File: src/rtl/cmd_pkg.sv
// Shared definitions for the command scheduler: sequence-select encodings,
// FSM state type and the default launch timeout.
package cmd_pkg;

    // Sequence select presented to cmd_core alongside START
    typedef logic [1:0] sel_t;

    localparam sel_t SEL_NONE = 2'd0;
    localparam sel_t SEL_TRIG = 2'd1;
    localparam sel_t SEL_AZ   = 2'd2;
    localparam sel_t SEL_SW   = 2'd3;

    // Cycles allowed between START and the core raising CMD_BUSY
    localparam int DEF_TIMEOUT = 64;

    typedef enum logic [1:0] {
        ST_IDLE      = 2'd0,
        ST_WAIT_BUSY = 2'd1,
        ST_RUN       = 2'd2,
        ST_VETO      = 2'd3
    } state_t;

endpackage

File: src/rtl/cmd_sched_az_timer.sv
// Periodic auto-zero request generator. Counts enabled cycles and raises a
// 1-deep pending flag every period_i cycles; the flag is cleared when the
// scheduler grants the AZ sequence.
module cmd_sched_az_timer
    import cmd_pkg::*;
#(
    parameter int AZ_W = 16
) (
    input  logic            clk_i,
    input  logic            rst_ni,
    input  logic            enable_i,
    input  logic [AZ_W-1:0] period_i,
    input  logic            grant_i,
    output logic            az_p_o
);

    logic [AZ_W-1:0] tmr_q, tmr_d;
    logic            az_p_q, az_p_d;
    logic            tick;

    // Period counter; a compare at or beyond period-1 also catches a period
    // that was lowered below the current count, so the new value takes
    // effect at the next compare without waiting for a full wrap.
    always_comb begin
        tmr_d = tmr_q;
        tick  = 1'b0;
        if (!enable_i) begin
            tmr_d = '0;
        end else if (period_i != '0) begin
            if (tmr_q >= (period_i - AZ_W'(1))) begin
                tick  = 1'b1;
                tmr_d = '0;
            end else begin
                tmr_d = tmr_q + AZ_W'(1);
            end
        end
    end

    // Pending flag: a fresh tick in the grant cycle keeps the request alive
    always_comb begin
        az_p_d = az_p_q;
        if (!enable_i) begin
            az_p_d = 1'b0;
        end else if (tick) begin
            az_p_d = 1'b1;
        end else if (grant_i) begin
            az_p_d = 1'b0;
        end
    end

    // State registers
    always_ff @(posedge clk_i or negedge rst_ni) begin
        if (!rst_ni) begin
            tmr_q  <= '0;
            az_p_q <= 1'b0;
        end else begin
            tmr_q  <= tmr_d;
            az_p_q <= az_p_d;
        end
    end

    assign az_p_o = az_p_q;

endmodule

File: src/rtl/cmd_sched.sv
// Command scheduler: arbitrates trigger, auto-zero and software launch
// requests onto cmd_core, supervises each launch until the core goes idle,
// opens the trigger veto window around AZ sequences and counts dropped
// triggers.
module cmd_sched
    import cmd_pkg::*;
#(
    parameter int CNT_W   = 16,
    parameter int TIMEOUT = DEF_TIMEOUT,
    parameter int AZ_W    = 16
) (
    input  logic             CMD_CLK,
    input  logic             CMD_RST_N,
    input  logic             ENABLE,
    input  logic [AZ_W-1:0]  AZ_PERIOD,
    input  logic [7:0]       VETO_LEN,
    input  logic             TRIG_REQ,
    input  logic             SW_REQ,
    input  logic             CMD_BUSY,
    input  logic             CNT_CLR,
    output logic             START,
    output logic [1:0]       SEL,
    output logic             AZ_VETO_FLAG,
    output logic             TIMEOUT_ERR,
    output logic [CNT_W-1:0] TRIG_DROP_CNT
);

    localparam int WCNT_W = $clog2(TIMEOUT + 1);

    // Saturating increment for the drop counter
    function automatic logic [CNT_W-1:0] sat_inc(input logic [CNT_W-1:0] v);
        if (&v) begin
            return v;
        end
        return v + CNT_W'(1);
    endfunction

    state_t            state_q;
    logic              start_q;
    sel_t              sel_q;
    logic              veto_q;
    logic              tmo_q;
    logic [WCNT_W-1:0] wait_cnt_q;
    logic [7:0]        veto_cnt_q;

    logic              trig_p_q, trig_p_d;
    logic              sw_p_q, sw_p_d;
    logic              az_p;
    logic [CNT_W-1:0]  drop_cnt_q, drop_cnt_d;

    logic              can_grant;
    logic              grant_trig, grant_az, grant_sw, grant_any;
    logic              trig_drop;
    logic              timeout_hit;
    logic              veto_done;

    cmd_sched_az_timer #(
        .AZ_W (AZ_W)
    ) u_az_timer (
        .clk_i    (CMD_CLK),
        .rst_ni   (CMD_RST_N),
        .enable_i (ENABLE),
        .period_i (AZ_PERIOD),
        .grant_i  (grant_az),
        .az_p_o   (az_p)
    );

    // Fixed-priority arbitration (trig > AZ > SW), only from an idle core
    always_comb begin
        can_grant  = (state_q == ST_IDLE) && ENABLE && !CMD_BUSY;
        grant_trig = can_grant && trig_p_q;
        grant_az   = can_grant && !trig_p_q && az_p;
        grant_sw   = can_grant && !trig_p_q && !az_p && sw_p_q;
        grant_any  = grant_trig || grant_az || grant_sw;
    end

    // Launch supervision and veto window termination conditions
    always_comb begin
        timeout_hit = (state_q == ST_WAIT_BUSY) && !CMD_BUSY &&
                      (wait_cnt_q == WCNT_W'(TIMEOUT - 1));
        veto_done   = (({1'b0, veto_cnt_q} + 9'd1) >= {1'b0, VETO_LEN});
    end

    // Trigger acceptance: a trigger arriving while the pending one is being
    // granted is kept, so only an un-granted pending trigger causes a drop
    always_comb begin
        trig_drop = TRIG_REQ && (veto_q || (trig_p_q && !grant_trig) || !ENABLE);

        trig_p_d = trig_p_q;
        if (!ENABLE) begin
            trig_p_d = 1'b0;
        end else if (TRIG_REQ && !trig_drop) begin
            trig_p_d = 1'b1;
        end else if (grant_trig) begin
            trig_p_d = 1'b0;
        end

        sw_p_d = sw_p_q;
        if (!ENABLE) begin
            sw_p_d = 1'b0;
        end else if (SW_REQ) begin
            sw_p_d = 1'b1;
        end else if (grant_sw) begin
            sw_p_d = 1'b0;
        end

        drop_cnt_d = drop_cnt_q;
        if (CNT_CLR) begin
            drop_cnt_d = '0;
        end else if (trig_drop) begin
            drop_cnt_d = sat_inc(drop_cnt_q);
        end
    end

    // Pending request flags and dropped-trigger counter
    always_ff @(posedge CMD_CLK or negedge CMD_RST_N) begin
        if (!CMD_RST_N) begin
            trig_p_q   <= 1'b0;
            sw_p_q     <= 1'b0;
            drop_cnt_q <= '0;
        end else begin
            trig_p_q   <= trig_p_d;
            sw_p_q     <= sw_p_d;
            drop_cnt_q <= drop_cnt_d;
        end
    end

    // Launch sequencing FSM with registered START/SEL/veto/timeout outputs
    always_ff @(posedge CMD_CLK or negedge CMD_RST_N) begin
        if (!CMD_RST_N) begin
            state_q    <= ST_IDLE;
            start_q    <= 1'b0;
            sel_q      <= SEL_NONE;
            veto_q     <= 1'b0;
            tmo_q      <= 1'b0;
            wait_cnt_q <= '0;
            veto_cnt_q <= '0;
        end else begin
            start_q <= 1'b0;

            if (CNT_CLR) begin
                tmo_q <= 1'b0;
            end else if (timeout_hit) begin
                tmo_q <= 1'b1;
            end

            case (state_q)
                ST_IDLE: begin
                    if (grant_any) begin
                        start_q    <= 1'b1;
                        wait_cnt_q <= '0;
                        veto_q     <= grant_az;
                        state_q    <= ST_WAIT_BUSY;
                        if (grant_trig) begin
                            sel_q <= SEL_TRIG;
                        end else if (grant_az) begin
                            sel_q <= SEL_AZ;
                        end else begin
                            sel_q <= SEL_SW;
                        end
                    end else begin
                        sel_q  <= SEL_NONE;
                        veto_q <= 1'b0;
                    end
                end

                ST_WAIT_BUSY: begin
                    if (CMD_BUSY) begin
                        state_q <= ST_RUN;
                    end else if (timeout_hit) begin
                        state_q <= ST_IDLE;
                        sel_q   <= SEL_NONE;
                        veto_q  <= 1'b0;
                    end else begin
                        wait_cnt_q <= wait_cnt_q + WCNT_W'(1);
                    end
                end

                ST_RUN: begin
                    if (!CMD_BUSY) begin
                        if ((sel_q == SEL_AZ) && (VETO_LEN != 8'd0)) begin
                            veto_cnt_q <= '0;
                            state_q    <= ST_VETO;
                        end else begin
                            state_q <= ST_IDLE;
                            sel_q   <= SEL_NONE;
                            veto_q  <= 1'b0;
                        end
                    end
                end

                ST_VETO: begin
                    if (veto_done) begin
                        state_q <= ST_IDLE;
                        sel_q   <= SEL_NONE;
                        veto_q  <= 1'b0;
                    end else begin
                        veto_cnt_q <= veto_cnt_q + 8'd1;
                    end
                end

                default: begin
                    state_q <= ST_IDLE;
                    sel_q   <= SEL_NONE;
                    veto_q  <= 1'b0;
                end
            endcase
        end
    end

    assign START         = start_q;
    assign SEL           = sel_q;
    assign AZ_VETO_FLAG  = veto_q;
    assign TIMEOUT_ERR   = tmo_q;
    assign TRIG_DROP_CNT = drop_cnt_q;

endmodule
File: config.mk
export PLATFORM = ihp-sg13g2
export DESIGN_NAME = cmd_sched
export DESIGN_NICKNAME = d
export VERILOG_FILES = /design/src/rtl/cmd_pkg.sv /design/src/rtl/cmd_sched_az_timer.sv /design/src/rtl/cmd_sched.sv
export SDC_FILE = /design/constraint.sdc
export NUM_CORES = 1
export LEC_CHECK = 0
export ABC_CLOCK_PERIOD_IN_PS = 3200
export BUFFER_PORTS_ARGS = -buffer_cell sg13g2_buf_4
export CAP_MARGIN = 40
export CORE_UTILIZATION = 48
export DETAILED_ROUTE_END_ITERATION = 8
export GPL_TIMING_DRIVEN = 0
export PLACE_DENSITY_LB_ADDON = 0.08
export SYNTH_ARGS = -nofsm -noshare
export SYNTH_HDL_FRONTEND = slang
export SYNTH_SLANG_ARGS = --single-unit
export TNS_END_PERCENT = 100
File: constraint.sdc
create_clock -name CMD_CLK -period 3.2 [get_ports CMD_CLK]
set_clock_uncertainty 0.05 [all_clocks]
set_input_delay 0.32 -clock CMD_CLK [delete_from_list [all_inputs] [get_ports CMD_CLK]]
set_output_delay 0.32 -clock CMD_CLK [all_outputs]
set_load 0.005 [all_outputs]
# After elaboration in Yosys (flattened, before gate mapping)
# Index checks and enable logic that the tools add are counted.
[word_totals]
input_bits = 31
regBits = 57
[op_classes]
add_sub_neg = 6
n_mux = 54
n_reduce_logical = 36
magnitude_cmp = 2
n_eq_ne = 20
[ops]
columns = ["cell", "count"]
rows = [
  ["$mux W16", 6],
  ["$add A16 B1 Y16 const B", 2],
  ["$mux W1", 26],
  ["$mux W8", 3],
  ["$mux W2", 11],
  ["$mux W7", 3],
  ["$ne A2 B2 Y1 const B", 9],
  ["$ge A16 B16 Y1", 1],
  ["$pmux W2 S4", 2],
  ["$pmux W8 S2", 1],
  ["$reduce_and A16 Y1", 1],
  ["$reduce_bool A16 Y1", 1],
  ["$sub A16 B1 Y16 const B", 1],
  ["$pmux W7 S2", 1],
  ["$logic_and A1 B1 Y1", 13],
  ["$reduce_and A4 Y1", 3],
  ["$add A8 B1 Y9 const B", 1],
  ["$ge A9 B8 Y1", 1],
  ["$ne A3 B1 Y1 const B", 3],
  ["$add A8 B1 Y8 const B", 1],
  ["$reduce_bool A2 Y1", 4],
  ["$reduce_bool A8 Y1", 1],
  ["$add A7 B1 Y7 const B", 1],
  ["$eq A7 B6 Y1 const B", 1],
  ["other kinds (10)", 21],
]

# Logic depth before layout (Yosys ltp)
# Gate-level depths: netlist of the first run.
[depth]
ltp_word = 14
mapped_depth = 12

# Cells and area by module
# From an unflattened synthesis of the first run, not the netlist that was laid out.
[hier_totals]
hier_cells = 527
hier_area_um2 = 7266.5
[by_module_without_submodules]
columns = ["mod", "cells_each", "n_inst", "area_each_um2"]
rows = [
  ["cmd_sched", 281, 1, 4200.3],
  ["cmd_sched_az_timer", 246, 1, 3066.2],
]

# Worst setup path before layout of the first run
# No wires, ideal clock.
[synth_timing]
kind = "input-to-reg"
from = "in AZ_PERIOD[2]"
to = "reg u_az_timer.tmr_q[0]"
path_buffers = 3
cell_stages = 11
setup_time_ps = 122
path_slack_ps = 1291
t_arrival_ps = 1737
cell_sequence = "buf_16 nor4_2 buf_8 a221oi_1 or4_1 a221oi_1 o21ai_1 a221oi_1 nand3b_1 buf_4 o21ai_1"
[synth_between]
elab_chain_cells = 5
elab_cells_between_ends = 7
classes_between = "add/sub: 1; order compare: 1; eq/ne: 1; mux: 3; reduce/logical: 1"
[synth_lines]
columns = ["element", "line", "text"]
rows = [
  ["start: declaration", "cmd_sched.sv:15", "input logic [AZ_W-1:0] AZ_PERIOD,"],
  ["$sub A16 B1 Y16", "cmd_sched_az_timer.sv:30", "if (tmr_q >= (period_i - AZ_W'(1))) begin"],
  ["$ge A16 B16 Y1", "cmd_sched_az_timer.sv:30", ""],
  ["$mux W16", "cmd_sched_az_timer.sv:30", ""],
  ["$mux W16", "cmd_sched_az_timer.sv:29", "end else if (period_i != '0) begin"],
  ["$mux W16", "cmd_sched_az_timer.sv:27", "if (!enable_i) begin"],
  ["end signal: assignment", "cmd_sched_az_timer.sv:57", "tmr_q <= tmr_d;"],
  ["end: declaration", "cmd_sched_az_timer.sv:17", "logic [AZ_W-1:0] tmr_q, tmr_d;"],
]
# Parallel ways exist; a longest one is shown, timed or not. The select of a mux whose other input is x is not followed.
# A chain may end at the register's enable or synchronous reset.

# Worst setup path in the final report of the first run
[layout_timing]
from = "in AZ_PERIOD[0]"
to = "reg u_az_timer.tmr_q[1]"
# Same word-level chain as after synthesis.

==> summary.md, run 1 <==
| Metric | Value |
|---|---|
| Post-route clock period utilization | 73.53% |
| Max-slew headroom | 82.94% |
| Post-DP HPWL | 12120 um |
| P per Cell Area | 225.8 mW/mm2 |
| Main synth FF type | dfrbpq_1 |
| Area Overhead vs Synth | 15.09% |
| Fillers | 888 |
| Critical path arrival | 2.51 ns |
| DR WL Metal4 | 795 um |
| Setup WS post-layout | 0.8471 ns |
| Final Hold Fails | 0 |
| Drt pass-1 iters | 5 |
| H-tree lvl count | 4 |
| Core Box Area | 0.01605 mm2 |
| Achievable Freq | 0.4250 GHz |
| Worst Path Max Fanout | 8 |
| Compound-Gate Fraction of Synth Area | 18.35% |
| CTS Hold Buffers Added | 0 |
| Setup TNS | 0 ns |
| Total number of vias | 4399 |
| Clock-pin slew on the worst setup and hold paths | 0.03 ns |
| XOR/XNOR share of the synthesized area | 2.905% |
| Slew Viols, Final | 0 |
| IO buf count | 39 |
| Well Taps | 0 |
| Grt total ovfl | 0 |
| Worst-Margin Slew | 0.4279 ns |
| Gpl congestion | 0.4726 |
| DRC | 0 |
| Sequential area share after synthesis | 34.92% |
| Failing checks | max-fanout violations |
| Clock Root Buffer | buf_4 |
| Max-cap violations | 0 |
| Peak supply drop | 0.002337 V |
| Startpoint type of the worst setup path | input port |
| Routed len/inst | 23.24 um |
| Max-fanout violation count | 1 |
| Pin count of the biggest net entering global routing | 17 |
| Setup violators final | 0 |
| WL final | 15710 um |
| Largest family of logic cells by synthesized area | simple AND/OR/NAND/NOR gates |
| Rows | 33 |
| Status | finished with violations |
| First-pass GRT wire length | 25730 um |
| Clock sink count | 57 |
| CTS tree | done |
| DR top layer | Metal4 |
| Req. time, crit path | 3.36 ns |
| Critical path class | input port to flop |
| Nets | 702 |
| Die Span Y | 164.1 um |
| Die Wd | 164.1 um |
| Netlist Area Pre-Place | 0.007996 mm2 |
| Synthesis Warnings | 1 |
| Synth area leader | dfrbpq_1 |
| Most frequent cells in the layout | o21ai_1 (63), buf_1 (59), dfrbpq_1 (57) |
| Worst Hold Class | input port to flop |
| Area of the multi-input gates | 0.004300 mm2 |
| Top post-synthesis cells by area | dfrbpq_1 (35%), o21ai_1 (7.1%), nand2_1 (4.5%) |
| Min Tclk post-route | 2.353 ns |
| Post_cts resized | 0 |
| Yosys reg bits | 57 |
| Initial drt markers | 376 |
| Post-CTS Setup Bufs | 0 |
| Mapped Cells | 584 |
| Antenna diodes | 0 |
| Seq. cell area | 0.002792 mm2 |
| Vias in the first global route | 4164 |
| Initial Util | 49.83% |
| Antenna-violating nets left | 0 |
| Die area | 0.02692 mm2 |
| Synth cell types | 36 |
| Mux contribution to synthesized area | 2.315% |
| Area share of the largest cell type after synthesis | 34.92% |
| RSZ-0062 raised after global routing | no |
| Avg Cell Area, Syn | 13.69 um2 |
| Inserted Clock Buffers | 17 |
| WL Metal3 | 6571 um |
| Clock buffer depth | 2 |
| DRT Metal2 WL | 8345 um |
| Syn nets | 615 |
| Most common cell after layout, fill and taps aside | o21ai_1 |
| Simple-gate share of the synthesized area | 30.20% |
| Share of cells above drive strength 1 | 13.76% |
| CP endpoint kind | flop |
| Clock latency on the worst-skew pair | 0.33 ns |
| Pleak | 483.5 nW |
| Vias per cell | 6.507 |
| Gr usage total | 8.156% |
| Pre-CTS setup slack | 0.4778 ns |
| Antenna violations before repair | 0 |
| # IOs | 52 |
==> sequential cells by signal, indices dropped and copies added (netlist names), 2 cells and up <==
name / cells
TRIG_DROP_CNT: 16
u_az_timer.tmr_q: 16
veto_cnt_q: 8
wait_cnt_q: 7
SEL: 2
state_q: 2
==> report_power, final <==
group | switching [mW] | internal [mW] | total [mW]
combinational | 0.207 | 0.163 | 0.370
sequential | 0.0358 | 1.07 | 1.11
clock | 0.220 | 0.382 | 0.603
total | 0.463 | 1.61 | 2.08
==> cells in the mapped netlist, drive strengths merged, types with 5 or more instances <==
cell type and n:
and2 9, nand2b 18, dfrbpq 57, and3 7, nand3b 7, nor4 14
a21oi 38, a21o 21, inv 46, o21ai 63, nor2 46, nand3 17
mux2 10, nand4 27, xnor2 7, buf 54, nor2b 18, and4 9
nand2 51, or2 5, a221oi 11, nor3 27, a22oi 9, xor2 9
==> final timing paths <==
path	cells past startpoint	start	slack, ns	endpoint
setup / recovery	13	AZ_PERIOD[0]	0.85	u_az_timer.tmr_q[1]
max in group asynchronous	4	CMD_RST_N	2.28	state_q[0]
min in group asynchronous	2	CMD_RST_N	0.30	u_az_timer.tmr_q[8]
setup reg to reg	12	u_az_timer.tmr_q[13]	1.06	u_az_timer.tmr_q[1]
hold reg to reg	2	TIMEOUT_ERR	0.24	TIMEOUT_ERR
hold / removal	3	TRIG_REQ	0.14	trig_p_q
==> per-layer routing <==
metal	GRT usage (%)	vias up
Metal3	11.72	156
Metal2	21.81	1982
Metal4	0.2382	0
Metal1	-	2261
Metal5	0	-
==> worst max-delay path, cell delays in order <==
cell	delay [ns]
buf_4	0.07
nor4_2	0.30
buf_8	0.16
buf_1	0.17
a221oi_1	0.11
or4_1	0.23
a221oi_1	0.14
o21ai_1	0.10
a221oi_1	0.38
buf_8	0.18
buf_1	0.19
a21o_1	0.13
o21ai_1	0.04
==> final cells by class <==
cell class	count	area share, %
clock buffers	17	4.259
plain buffers	54	7.098
multi-input cells	427	46.73
flip-flops and latches	57	30.34
repair buffers	68	8.438
clock inverters	7	0.4140
inverters	46	2.721
==> logic make-up (layout without fill, tap and decap cells) <==
logic type / after synthesis / after routing
xor gates and xnor gates: 16 / 16
DFF: 57 / 57
and+or+nand+nor: 259 / 259
muxes: 10 / 10
AOI/OAI and AO/OA: 142 / 142
buffers and inverters: 100 / 192
==> metrics by stage <==
| stage | power (mW) | utilization [%] | cells | area (um2) | hold WS [ns] |
|---|---|---|---|---|---|
| after global routing | 2.179 | 57.35 | 676 | 9203 | 0.1348 |
| after detailed placement | 1.482 | 54.67 | 652 | 8773 | 0.2325 |
| after global placement | 1.460 | 53.36 | 623 | 8562 | 0.2297 |
| final | 2.078 | 57.35 | 676 | 9203 | 0.1373 |
| after CTS | 2.089 | 57.35 | 676 | 9203 | 0.1324 |
| after floorplan | 1.370 | - | 584 | 7996 | 0.2186 |
Power figures use the tool's default switching activity.
==> run 2: changes to the inputs <==
- ABC_AREA: not set -> 1
- ABC_CLOCK_PERIOD_IN_PS: 3200 -> 2170
- clock period: 3.2 -> 2.17 ns (I/O delays scaled with it)
==> run 2 against run 1 <==
  * The run still ends with max-fanout violations unresolved
  * Clock power increased by 46%
  * Die area decreased by 16%
  * Critical path depth increased by 5
  * Power increased by 47%
  * Non-clock buffer count decreased by 35
  * Clock-buffer cell count unchanged
  * Global-route usage decreased by 1.1 points
  * Register-to-register slack got worse by 0.87 ns
  * Cell count decreased by 14%
  * Hold slack got worse by 0.11 ns
  * Largest power group unchanged
  * Highest routed layer unchanged
==> summary.md, run 2 <==
| Metric | Value |
|---|---|
| XOR/XNOR share of the synthesized area | 5.941% (was 2.905%) |
| P per Cell Area | 392.9 mW/mm2 (was 225.8 mW/mm2) |
| Top post-synthesis cells by area | dfrbpq_1 (44%), nand2_1 (12%), nor2_1 (6.5%) (was dfrbpq_1 (35%), o21ai_1 (7.1%), nand2_1 (4.5%)) |
| Core Box Area | 0.01301 mm2 (was 0.01605 mm2) |
| Yosys reg bits | 57 (unchanged) |
| Pre-CTS setup slack | -0.4034 ns (was 0.4778 ns) |
| Achievable Freq | 0.5055 GHz |
| Setup violators final | 0 (unchanged) |
| Clock Root Buffer | buf_4 (unchanged) |
| Synthesis Warnings | 1 (unchanged) |
| DRC | 0 (unchanged) |
| Startpoint type of the worst setup path | flop (was input port) |
| Initial drt markers | 137 (was 376) |
| Final Hold Fails | 0 (unchanged) |
| Setup WS post-layout | 0.1918 ns (was 0.8471 ns) |
| Mux contribution to synthesized area | 0% (was 2.315%) |
| Post-DP HPWL | 8714 um (was 12120 um) |
| Peak supply drop | 0.008125 V (was 0.002337 V) |
| Area Overhead vs Synth | 22.62% (was 15.09%) |
| Rows | 30 (was 33) |
| Cell with the most instances after synthesis | nand2_1 (was o21ai_1) |
| Nets | 609 (was 702) |
| Crit path cell chain | nand2_1 > nor2b_1 > nand2_1 > nor2_2 > nand4_1 > nor2_2 > nand2_2 > nor2_1 > nand2_1 > nor2_2 > a21oi_2 > buf_2 > nand2_1 > inv_1 > nand2_1 > nor2b_1 > nand2_1 > nor2b_1 (was buf_4 > nor4_2 > buf_8 > buf_1 > a221oi_1 > or4_1 > a221oi_1 > o21ai_1 > a221oi_1 > buf_8 > buf_1 > a21o_1 > o21ai_1) |
| Dpl cell area | 0.007209 mm2 (was 0.008773 mm2) |
| Top cells by count, synth | nand2_1 (103), inv_1 (72), dfrbpq_1 (57), nor2_1 (57), a21oi_1 (33) (was o21ai_1 (63), dfrbpq_1 (57), nand2_1 (50), inv_1 (46), nor2_1 (45)) |
| Antenna diodes | 0 (unchanged) |
| WP buf/inv | 2 (was 5) |
| Synth cell types | 28 (was 36) |
| Clock sink count | 57 (unchanged) |
| Worst-Margin Slew | 0.2838 ns (was 0.4279 ns) |
| Critical path class | flop to flop (was input port to flop) |
| Fillers | 731 (was 888) |
| Post-route clock period utilization | 91.16% |
| Most frequent CP cell | nand2_1 (was a221oi_1) |
| Most common cell after layout, fill and taps aside | nand2_1 (was o21ai_1) |
| # IOs | 52 (unchanged) |
| Largest family of logic cells by synthesized area | simple AND/OR/NAND/NOR gates (unchanged) |
| Antenna violations before repair | 0 (unchanged) |
| Slowest stage delay, CP | 0.22 ns (was 0.38 ns) |
| IO buf count | 50 (was 39) |
| Min Tclk post-route | 1.978 ns |
| Max-fanout violation count | 1 (unchanged) |
| Clock buffer depth | 2 (unchanged) |
| Mapped Cells | 481 (was 584) |
| Setup TNS | 0 ns (unchanged) |
| Critical Path Slowest Stage Cell | dfrbpq_1 (was a221oi_1) |
| Simple-gate share of the synthesized area | 32.19% (was 30.20%) |
| H-tree lvl count | 4 (unchanged) |
| Fin area | 0.007789 mm2 (was 0.009203 mm2) |
| WL final | 11180 um (was 15710 um) |
| Slew Viols, Final | 0 (unchanged) |
| Clock latency on the worst-skew pair | 0.33 ns (about the same) |
| Family with the most delay on the worst path | simple AND/OR/NAND/NOR gates (was compound AO/OA/AOI/OAI gates) |
| Critical path arrival | 2.13 ns (was 2.51 ns) |
| Max-cap violations | 0 (unchanged) |
| Area share of the largest cell type after synthesis | 43.96% (was 34.92%) |
| Initial Util | 48.83% (was 49.83%) |
| Die area | 0.02251 mm2 (was 0.02692 mm2) |
| Share of cells above drive strength 1 | 16.81% (was 13.76%) |
| Max-slew headroom | 88.68% (was 82.94%) |
| Die Span Y | 150.0 um (was 164.1 um) |
| Avg Cell Area, Syn | 13.21 um2 (was 13.69 um2) |
| Netlist Area Pre-Place | 0.006352 mm2 (was 0.007996 mm2) |
| Total number of vias | 3232 (was 4399) |
| Inserted Clock Buffers | 17 (unchanged) |
| Most frequent cells in the layout | nand2_1 (98), inv_1 (79), dfrbpq_1 (57) (was o21ai_1 (63), buf_1 (59), dfrbpq_1 (57)) |
| Final core area utilization | 59.87% (was 57.35%) |
| Worst Path Max Fanout | 8 (unchanged) |
| First-pass GRT wire length | 18190 um (was 25730 um) |
| Compound-Gate Fraction of Synth Area | 9.910% (was 18.35%) |
| Antenna-violating nets left | 0 (unchanged) |
| Die Wd | 150.0 um (was 164.1 um) |
| CP endpoint kind | flop (unchanged) |
| Req. time, crit path | 2.32 ns (was 3.36 ns) |
| Pleak | 366.9 nW (was 483.5 nW) |
| Worst Hold Class | input port to flop (unchanged) |
| Syn nets | 512 (was 615) |
| Pin count of the biggest net entering global routing | 17 (unchanged) |
| Gpl congestion | 0.4714 (was 0.4726) |
| FF-to-FF setup slack | 0.19 ns (was 1.06 ns) |
| Gr usage total | 7.052% (was 8.156%) |
| Vias in the first global route | 3229 (was 4164) |
| Grt total ovfl | 0 (unchanged) |
| CTS tree | done (unchanged) |
| Status | finished with violations (unchanged) |
| Clock-pin slew on the worst setup and hold paths | 0.03 ns (about the same) |
| Synth area leader | dfrbpq_1 (unchanged) |
| Main synth FF type | dfrbpq_1 (unchanged) |
| Drt pass-1 iters | 4 (was 5) |
| Well Taps | 0 (unchanged) |
| Vias per cell | 5.544 (was 6.507) |
| Sequential area share after synthesis | 43.96% (was 34.92%) |
| Routed len/inst | 19.18 um (was 23.24 um) |
| Failing checks | max-fanout violations (unchanged) |
run 2: cell types whose count changed after synthesis, moves of 14 or more:
cell,before,now
a21o_1,21,0
nor3_1,26,12
o21ai_1,63,26
buf_1,30,4
inv_1,46,72
nand2_1,50,103
run 2: final timing paths:
check | from | to | cells past startpoint
worst max-delay path | TRIG_DROP_CNT[0] | TRIG_DROP_CNT[5] | 18
min in group asynchronous | CMD_RST_N | u_az_timer.tmr_q[6] | 3
worst max register to register | TRIG_DROP_CNT[0] | TRIG_DROP_CNT[5] | 18
worst min register to register | wait_cnt_q[6] | wait_cnt_q[6] | 1
max in group asynchronous | CMD_RST_N | TRIG_DROP_CNT[12] | 4
worst min-delay path | TRIG_REQ | trig_p_q | 3
run 2: final cells by class:
cell class,count,area [um2],share of cell area [%]
Multi-Input combinational cell,342,3106,39.88
Clock buffer,17,391.9,5.031
Clock inverter,7,38.10,0.4892
Timing Repair Buffer,78,952.6,12.23
Buffer,9,108.9,1.398
Inverter,73,399.2,5.125
Sequential cell,57,2792,35.85
run 2: logic make-up after synthesis:
group           after synthesis
simple gates                250
buf+inv                      82
xor+xnor                     26
compound gates               66
flops                        57
run 2: timing repair:
action / in CTS / in global routing
hold buffers: 0 / 1
setup buffers: 2 / 7
resized for setup: 1 / 14
endpoints found under the hold margin: 0 / 1
pin swaps: 1 / 6
setup endpoints to repair: 12 / 30
cloned: 0 / 0
run 2: layer usage:
metal / vias up / part of all wire (%) / GRT usage [%] / wire, um
Metal2: 1413 / 55 / 17.99 / 6188
Metal5: - / 0 / 0 / 0
Metal4: 0 / 1.3 / 0 / 149
Metal1: 1793 / - / - / -
Metal3: 26 / 43 / 11.01 / 4843
run 2: where the power goes:
group,internal (mW),switching [mW],total (mW)
sequential,1.64,0.0603,1.70
clock,0.563,0.318,0.882
combinational,0.202,0.281,0.482
run 2: metrics by stage:
stage                     std cells  hold WS [ns]  total power [mW]
after floorplan                 481        0.2077             2.029
after global placement          531        0.2175             2.163
after detailed placement        549        0.2179             2.188
after CTS                       575       0.01134             3.077
after global routing            583       0.01136             3.213
final                           583       0.03184             3.061
run 2: worst reg2reg max path: stages, from the launching register on:
cell      delay (ns)
dfrbpq_1        0.22
nand2_1         0.08
nor2b_1         0.09
nand2_1         0.08
nor2_2          0.09
nand4_1         0.16
nor2_2          0.13
nand2_2         0.09
nor2_1          0.09
nand2_1         0.09
nor2_2          0.09
a21oi_2         0.09
buf_2           0.13
nand2_1         0.04
inv_1           0.05
nand2_1         0.05
nor2b_1         0.06
nand2_1         0.06
nor2b_1         0.11
==> run 3: changes to the inputs <==
- ABC_AREA: 1 -> not set
- BUFFER_PORTS_ARGS: -buffer_cell sg13g2_buf_4 -> -buffer_cell sg13g2_buf_2
- CELL_PAD_IN_SITES_DETAIL_PLACEMENT: not set -> 1
- CELL_PAD_IN_SITES_GLOBAL_PLACEMENT: not set -> 2
- CORE_UTILIZATION: 48 -> 38
==> run 3 against run 2 <==
  * Register-to-register slack improved by 0.02 ns
  * Critical path depth decreased by 4
  * The flow still finishes with violations (max-fanout violations)
  * Power increased by 22%
  * Cell count increased by 17%
  * Sequential power decreased by 4%
  * Wire length increased by 67%
  * Largest cell class unchanged
==> summary.md, run 3 (synthesized netlist as in run 1, its figures left out) <==
| Metric | Value |
|---|---|
| WL final | 18670 um (was 11180 um) |
| Slew Viols, Final | 0 (unchanged) |
| CP endpoint kind | flop (unchanged) |
| DR WL Metal4 | 312 um (was 149 um) |
| First-pass GRT wire length | 29840 um (was 18190 um) |
| Antenna diodes | 0 (unchanged) |
| P per Cell Area | 395.4 mW/mm2 (was 392.9 mW/mm2) |
| Setup violators final | 0 (unchanged) |
| CTS tree | done (unchanged) |
| Most frequent CP cell | buf_2 (was nand2_1) |
| Nets | 710 (was 609) |
| Failing checks | max-fanout violations (unchanged) |
| Seq. cell area | 0.002792 mm2 (unchanged) |
| Critical path class | input port to flop (was flop to flop) |
| Post-Place Cells | 653 (was 549) |
| Clock sink count | 57 (unchanged) |
| Clock Root Buffer | buf_8 (was buf_4) |
| Die Wd | 180.1 um (was 150.0 um) |
| Die area | 0.03242 mm2 (was 0.02251 mm2) |
| Setup TNS | 0 ns (unchanged) |
| Internal Power | 2.919 mW (was 2.401 mW) |
| Share of cells above drive strength 1 | 14.47% (was 16.81%) |
| Setup WS post-layout | 0.1377 ns (was 0.1918 ns) |
| Clock latency on the worst-skew pair | 0.30 ns (was 0.33 ns) |
| Antenna violations before repair | 0 (unchanged) |
| Core Box Area | 0.02075 mm2 (was 0.01301 mm2) |
| Gr usage total | 7.813% (was 7.052%) |
| FF-to-FF setup slack | 0.21 ns (was 0.19 ns) |
| Worst-Margin Slew | 0.3833 ns (was 0.2838 ns) |
| NetSw | 808.7 uW (was 659.3 uW) |
| Pin count of the biggest net entering global routing | 17 (unchanged) |
| Worst hold stages | 3 (unchanged) |
| Post-DP HPWL | 14540 um (was 8714 um) |
| Final cell count without fillers | 684 (was 583) |
| Antenna-violating nets left | 0 (unchanged) |
| Achievable Freq | 0.4920 GHz (was 0.5055 GHz) |
| Rows | 38 (was 30) |
| Worst Hold Class | input port to flop (unchanged) |
| Hold EP | trig_p_q (unchanged) |
| CTS Hold Buffers Added | 0 (unchanged) |
| Initial drt markers | 229 (was 137) |
| Area Overhead vs Synth | 17.93% (was 22.62%) |
| Req. time, crit path | 2.28 ns (was 2.32 ns) |
| Routed len/inst | 27.29 um (was 19.18 um) |
| Total power | 3.729 mW (was 3.061 mW) |
| Sw frac | 21.69% (was 21.54%) |
| WL Metal3 | 7349 um (was 4843 um) |
| Inserted Clock Buffers | 17 (unchanged) |
| Final Hold Fails | 0 (unchanged) |
| Area of the multi-input gates | 0.004316 mm2 (was 0.003106 mm2) |
| Crit path cell chain | buf_2 > or4_1 > buf_2 > buf_1 > nor4_2 > nand2b_1 > and4_1 > and4_1 > a221oi_1 > buf_2 > buf_1 > nand3b_1 > buf_4 > o21ai_1 (was nand2_1 > nor2b_1 > nand2_1 > nor2_2 > nand4_1 > nor2_2 > nand2_2 > nor2_1 > nand2_1 > nor2_2 > a21oi_2 > buf_2 > nand2_1 > inv_1 > nand2_1 > nor2b_1 > nand2_1 > nor2b_1) |
| Reg-to-reg critical path startpoint | u_az_timer.tmr_q[1] (was TRIG_DROP_CNT[0]) |
| RR Endpoint | u_az_timer.tmr_q[15] (was TRIG_DROP_CNT[5]) |
| Sequential fraction of design power | 43.8% (was 55.4%) |
| Most frequent cells in the layout | buf_1 (63), o21ai_1 (63), dfrbpq_1 (57) (was nand2_1 (98), inv_1 (79), dfrbpq_1 (57)) |
| Peak supply drop | 0.006019 V (was 0.008125 V) |
| Total number of vias | 4404 (was 3232) |
| Vias per cell | 6.439 (was 5.544) |
| Die Span Y | 180.1 um (was 150.0 um) |
| H-tree lvl count | 4 (unchanged) |
| Critical path arrival | 2.14 ns (was 2.13 ns) |
| # IOs | 52 (unchanged) |
| Critical Path Slowest Stage Cell | nor4_2 (was dfrbpq_1) |
| Fillers | 1505 (was 731) |
| Max-slew headroom | 84.71% (was 88.68%) |
| Initial Util | 38.53% (was 48.83%) |
| Grt total ovfl | 0 (unchanged) |
| Min Tclk post-route | 2.032 ns (was 1.978 ns) |
| RSZ-0062 raised after global routing | no |
| Comb pwr share | 15.0% (was 15.8%) |
| Clock buffer depth | 2 (unchanged) |
| Startpoint type of the worst setup path | input port (was flop) |
| IO buf count | 39 (was 50) |
| Clock power frac | 41.2% (was 28.8%) |
| DRC | 0 (unchanged) |
| Drt pass-1 iters | 4 (unchanged) |
| Worst Path Max Fanout | 8 (unchanged) |
| Well Taps | 0 (unchanged) |
| DRT Metal2 WL | 11000 um (was 6188 um) |
| Pleak | 696.7 nW (was 366.9 nW) |
| Clock-pin slew on the worst setup and hold paths | 0.03 ns (about the same) |
| Vias in the first global route | 4555 (was 3229) |
| HP Start | TRIG_REQ (unchanged) |
| Gpl congestion | 0.4887 (was 0.4714) |
| Status | finished with violations (unchanged) |
| Max-cap violations | 0 (unchanged) |
| WHS | 0.07843 ns (was 0.03184 ns) |
| FF-to-FF path depth | 11 (was 18) |
| Slowest stage delay, CP | 0.25 ns (was 0.22 ns) |
| Post-route clock period utilization | 93.66% (was 91.16%) |
| Max-fanout violation count | 1 (unchanged) |
| Pre-CTS setup slack | -0.5775 ns (was -0.4034 ns) |
[run 3: how the worst max path moves through the flow]
stage,to,depth (start not counted),slack [ns],startpoint
floorplan,u_az_timer.tmr_q[0],11,0.36,AZ_PERIOD[2]
global placement,u_az_timer.tmr_q[10],11,-0.16,AZ_PERIOD[0]
detailed placement,u_az_timer.tmr_q[1],13,-0.58,AZ_PERIOD[0]
CTS,u_az_timer.tmr_q[1],14,0.0007,AZ_PERIOD[1]
global route,u_az_timer.tmr_q[10],13,0.02,u_az_timer.tmr_q[13]
finish,u_az_timer.tmr_q[10],14,0.14,AZ_PERIOD[0]
[run 3: power groups by stage]
stage / Sequential, mW / Clock [mW] / Combinational (mW)
CTS: 1.64 / 1.55 / 0.559
floorplan: 1.63 / 0 / 0.389
global placement: 1.64 / 0 / 0.514
global route: 1.65 / 1.61 / 0.627
detailed placement: 1.65 / 0 / 0.554
finish: 1.63 / 1.54 / 0.559
[run 3: worst max-delay path, delay by kind of cell]
family | cells | cell delay (ns)
buf+inv | 6 | 0.71
simple gates | 6 | 1.05
compound gates | 2 | 0.17
[run 3: final cells by class]
| class | instances | area share, % |
|---|---|---|
| Buffer | 54 | 6.927 |
| Clock buffer | 17 | 7.947 |
| Clock inverter | 7 | 0.4041 |
| Inverter | 46 | 2.655 |
| Multi-Input combinational cell | 427 | 45.78 |
| Sequential cell | 57 | 29.61 |
| Timing Repair Buffer | 76 | 6.677 |
[run 3: through the flow]
step	area (um2)	utilization [%]
5_1_grt	9429	45.44
2_1_floorplan	7996	-
6_report	9429	45.44
3_5_place_dp	8568	41.28
4_1_cts	9371	45.16
3_3_place_gp	8350	40.23
[run 3: routing by layer]
| layer | share of wire, % | track usage [%] | vias up |
|---|---|---|---|
| Metal2 | 59 | 22.01 | 2063 |
| Metal5 | 0 | 0 | - |
| Metal3 | 39 | 10.62 | 67 |
| Metal4 | 1.7 | 0 | 0 |
| Metal1 | - | - | 2274 |
[run 3: timing repair]
action | in CTS | in global routing
endpoints found under the setup margin | 14 | 22
endpoints found under the hold margin | 0 | 0
setup buffers | 2 | 5
pin swaps | 2 | 1
gates resized for setup | 0 | 4
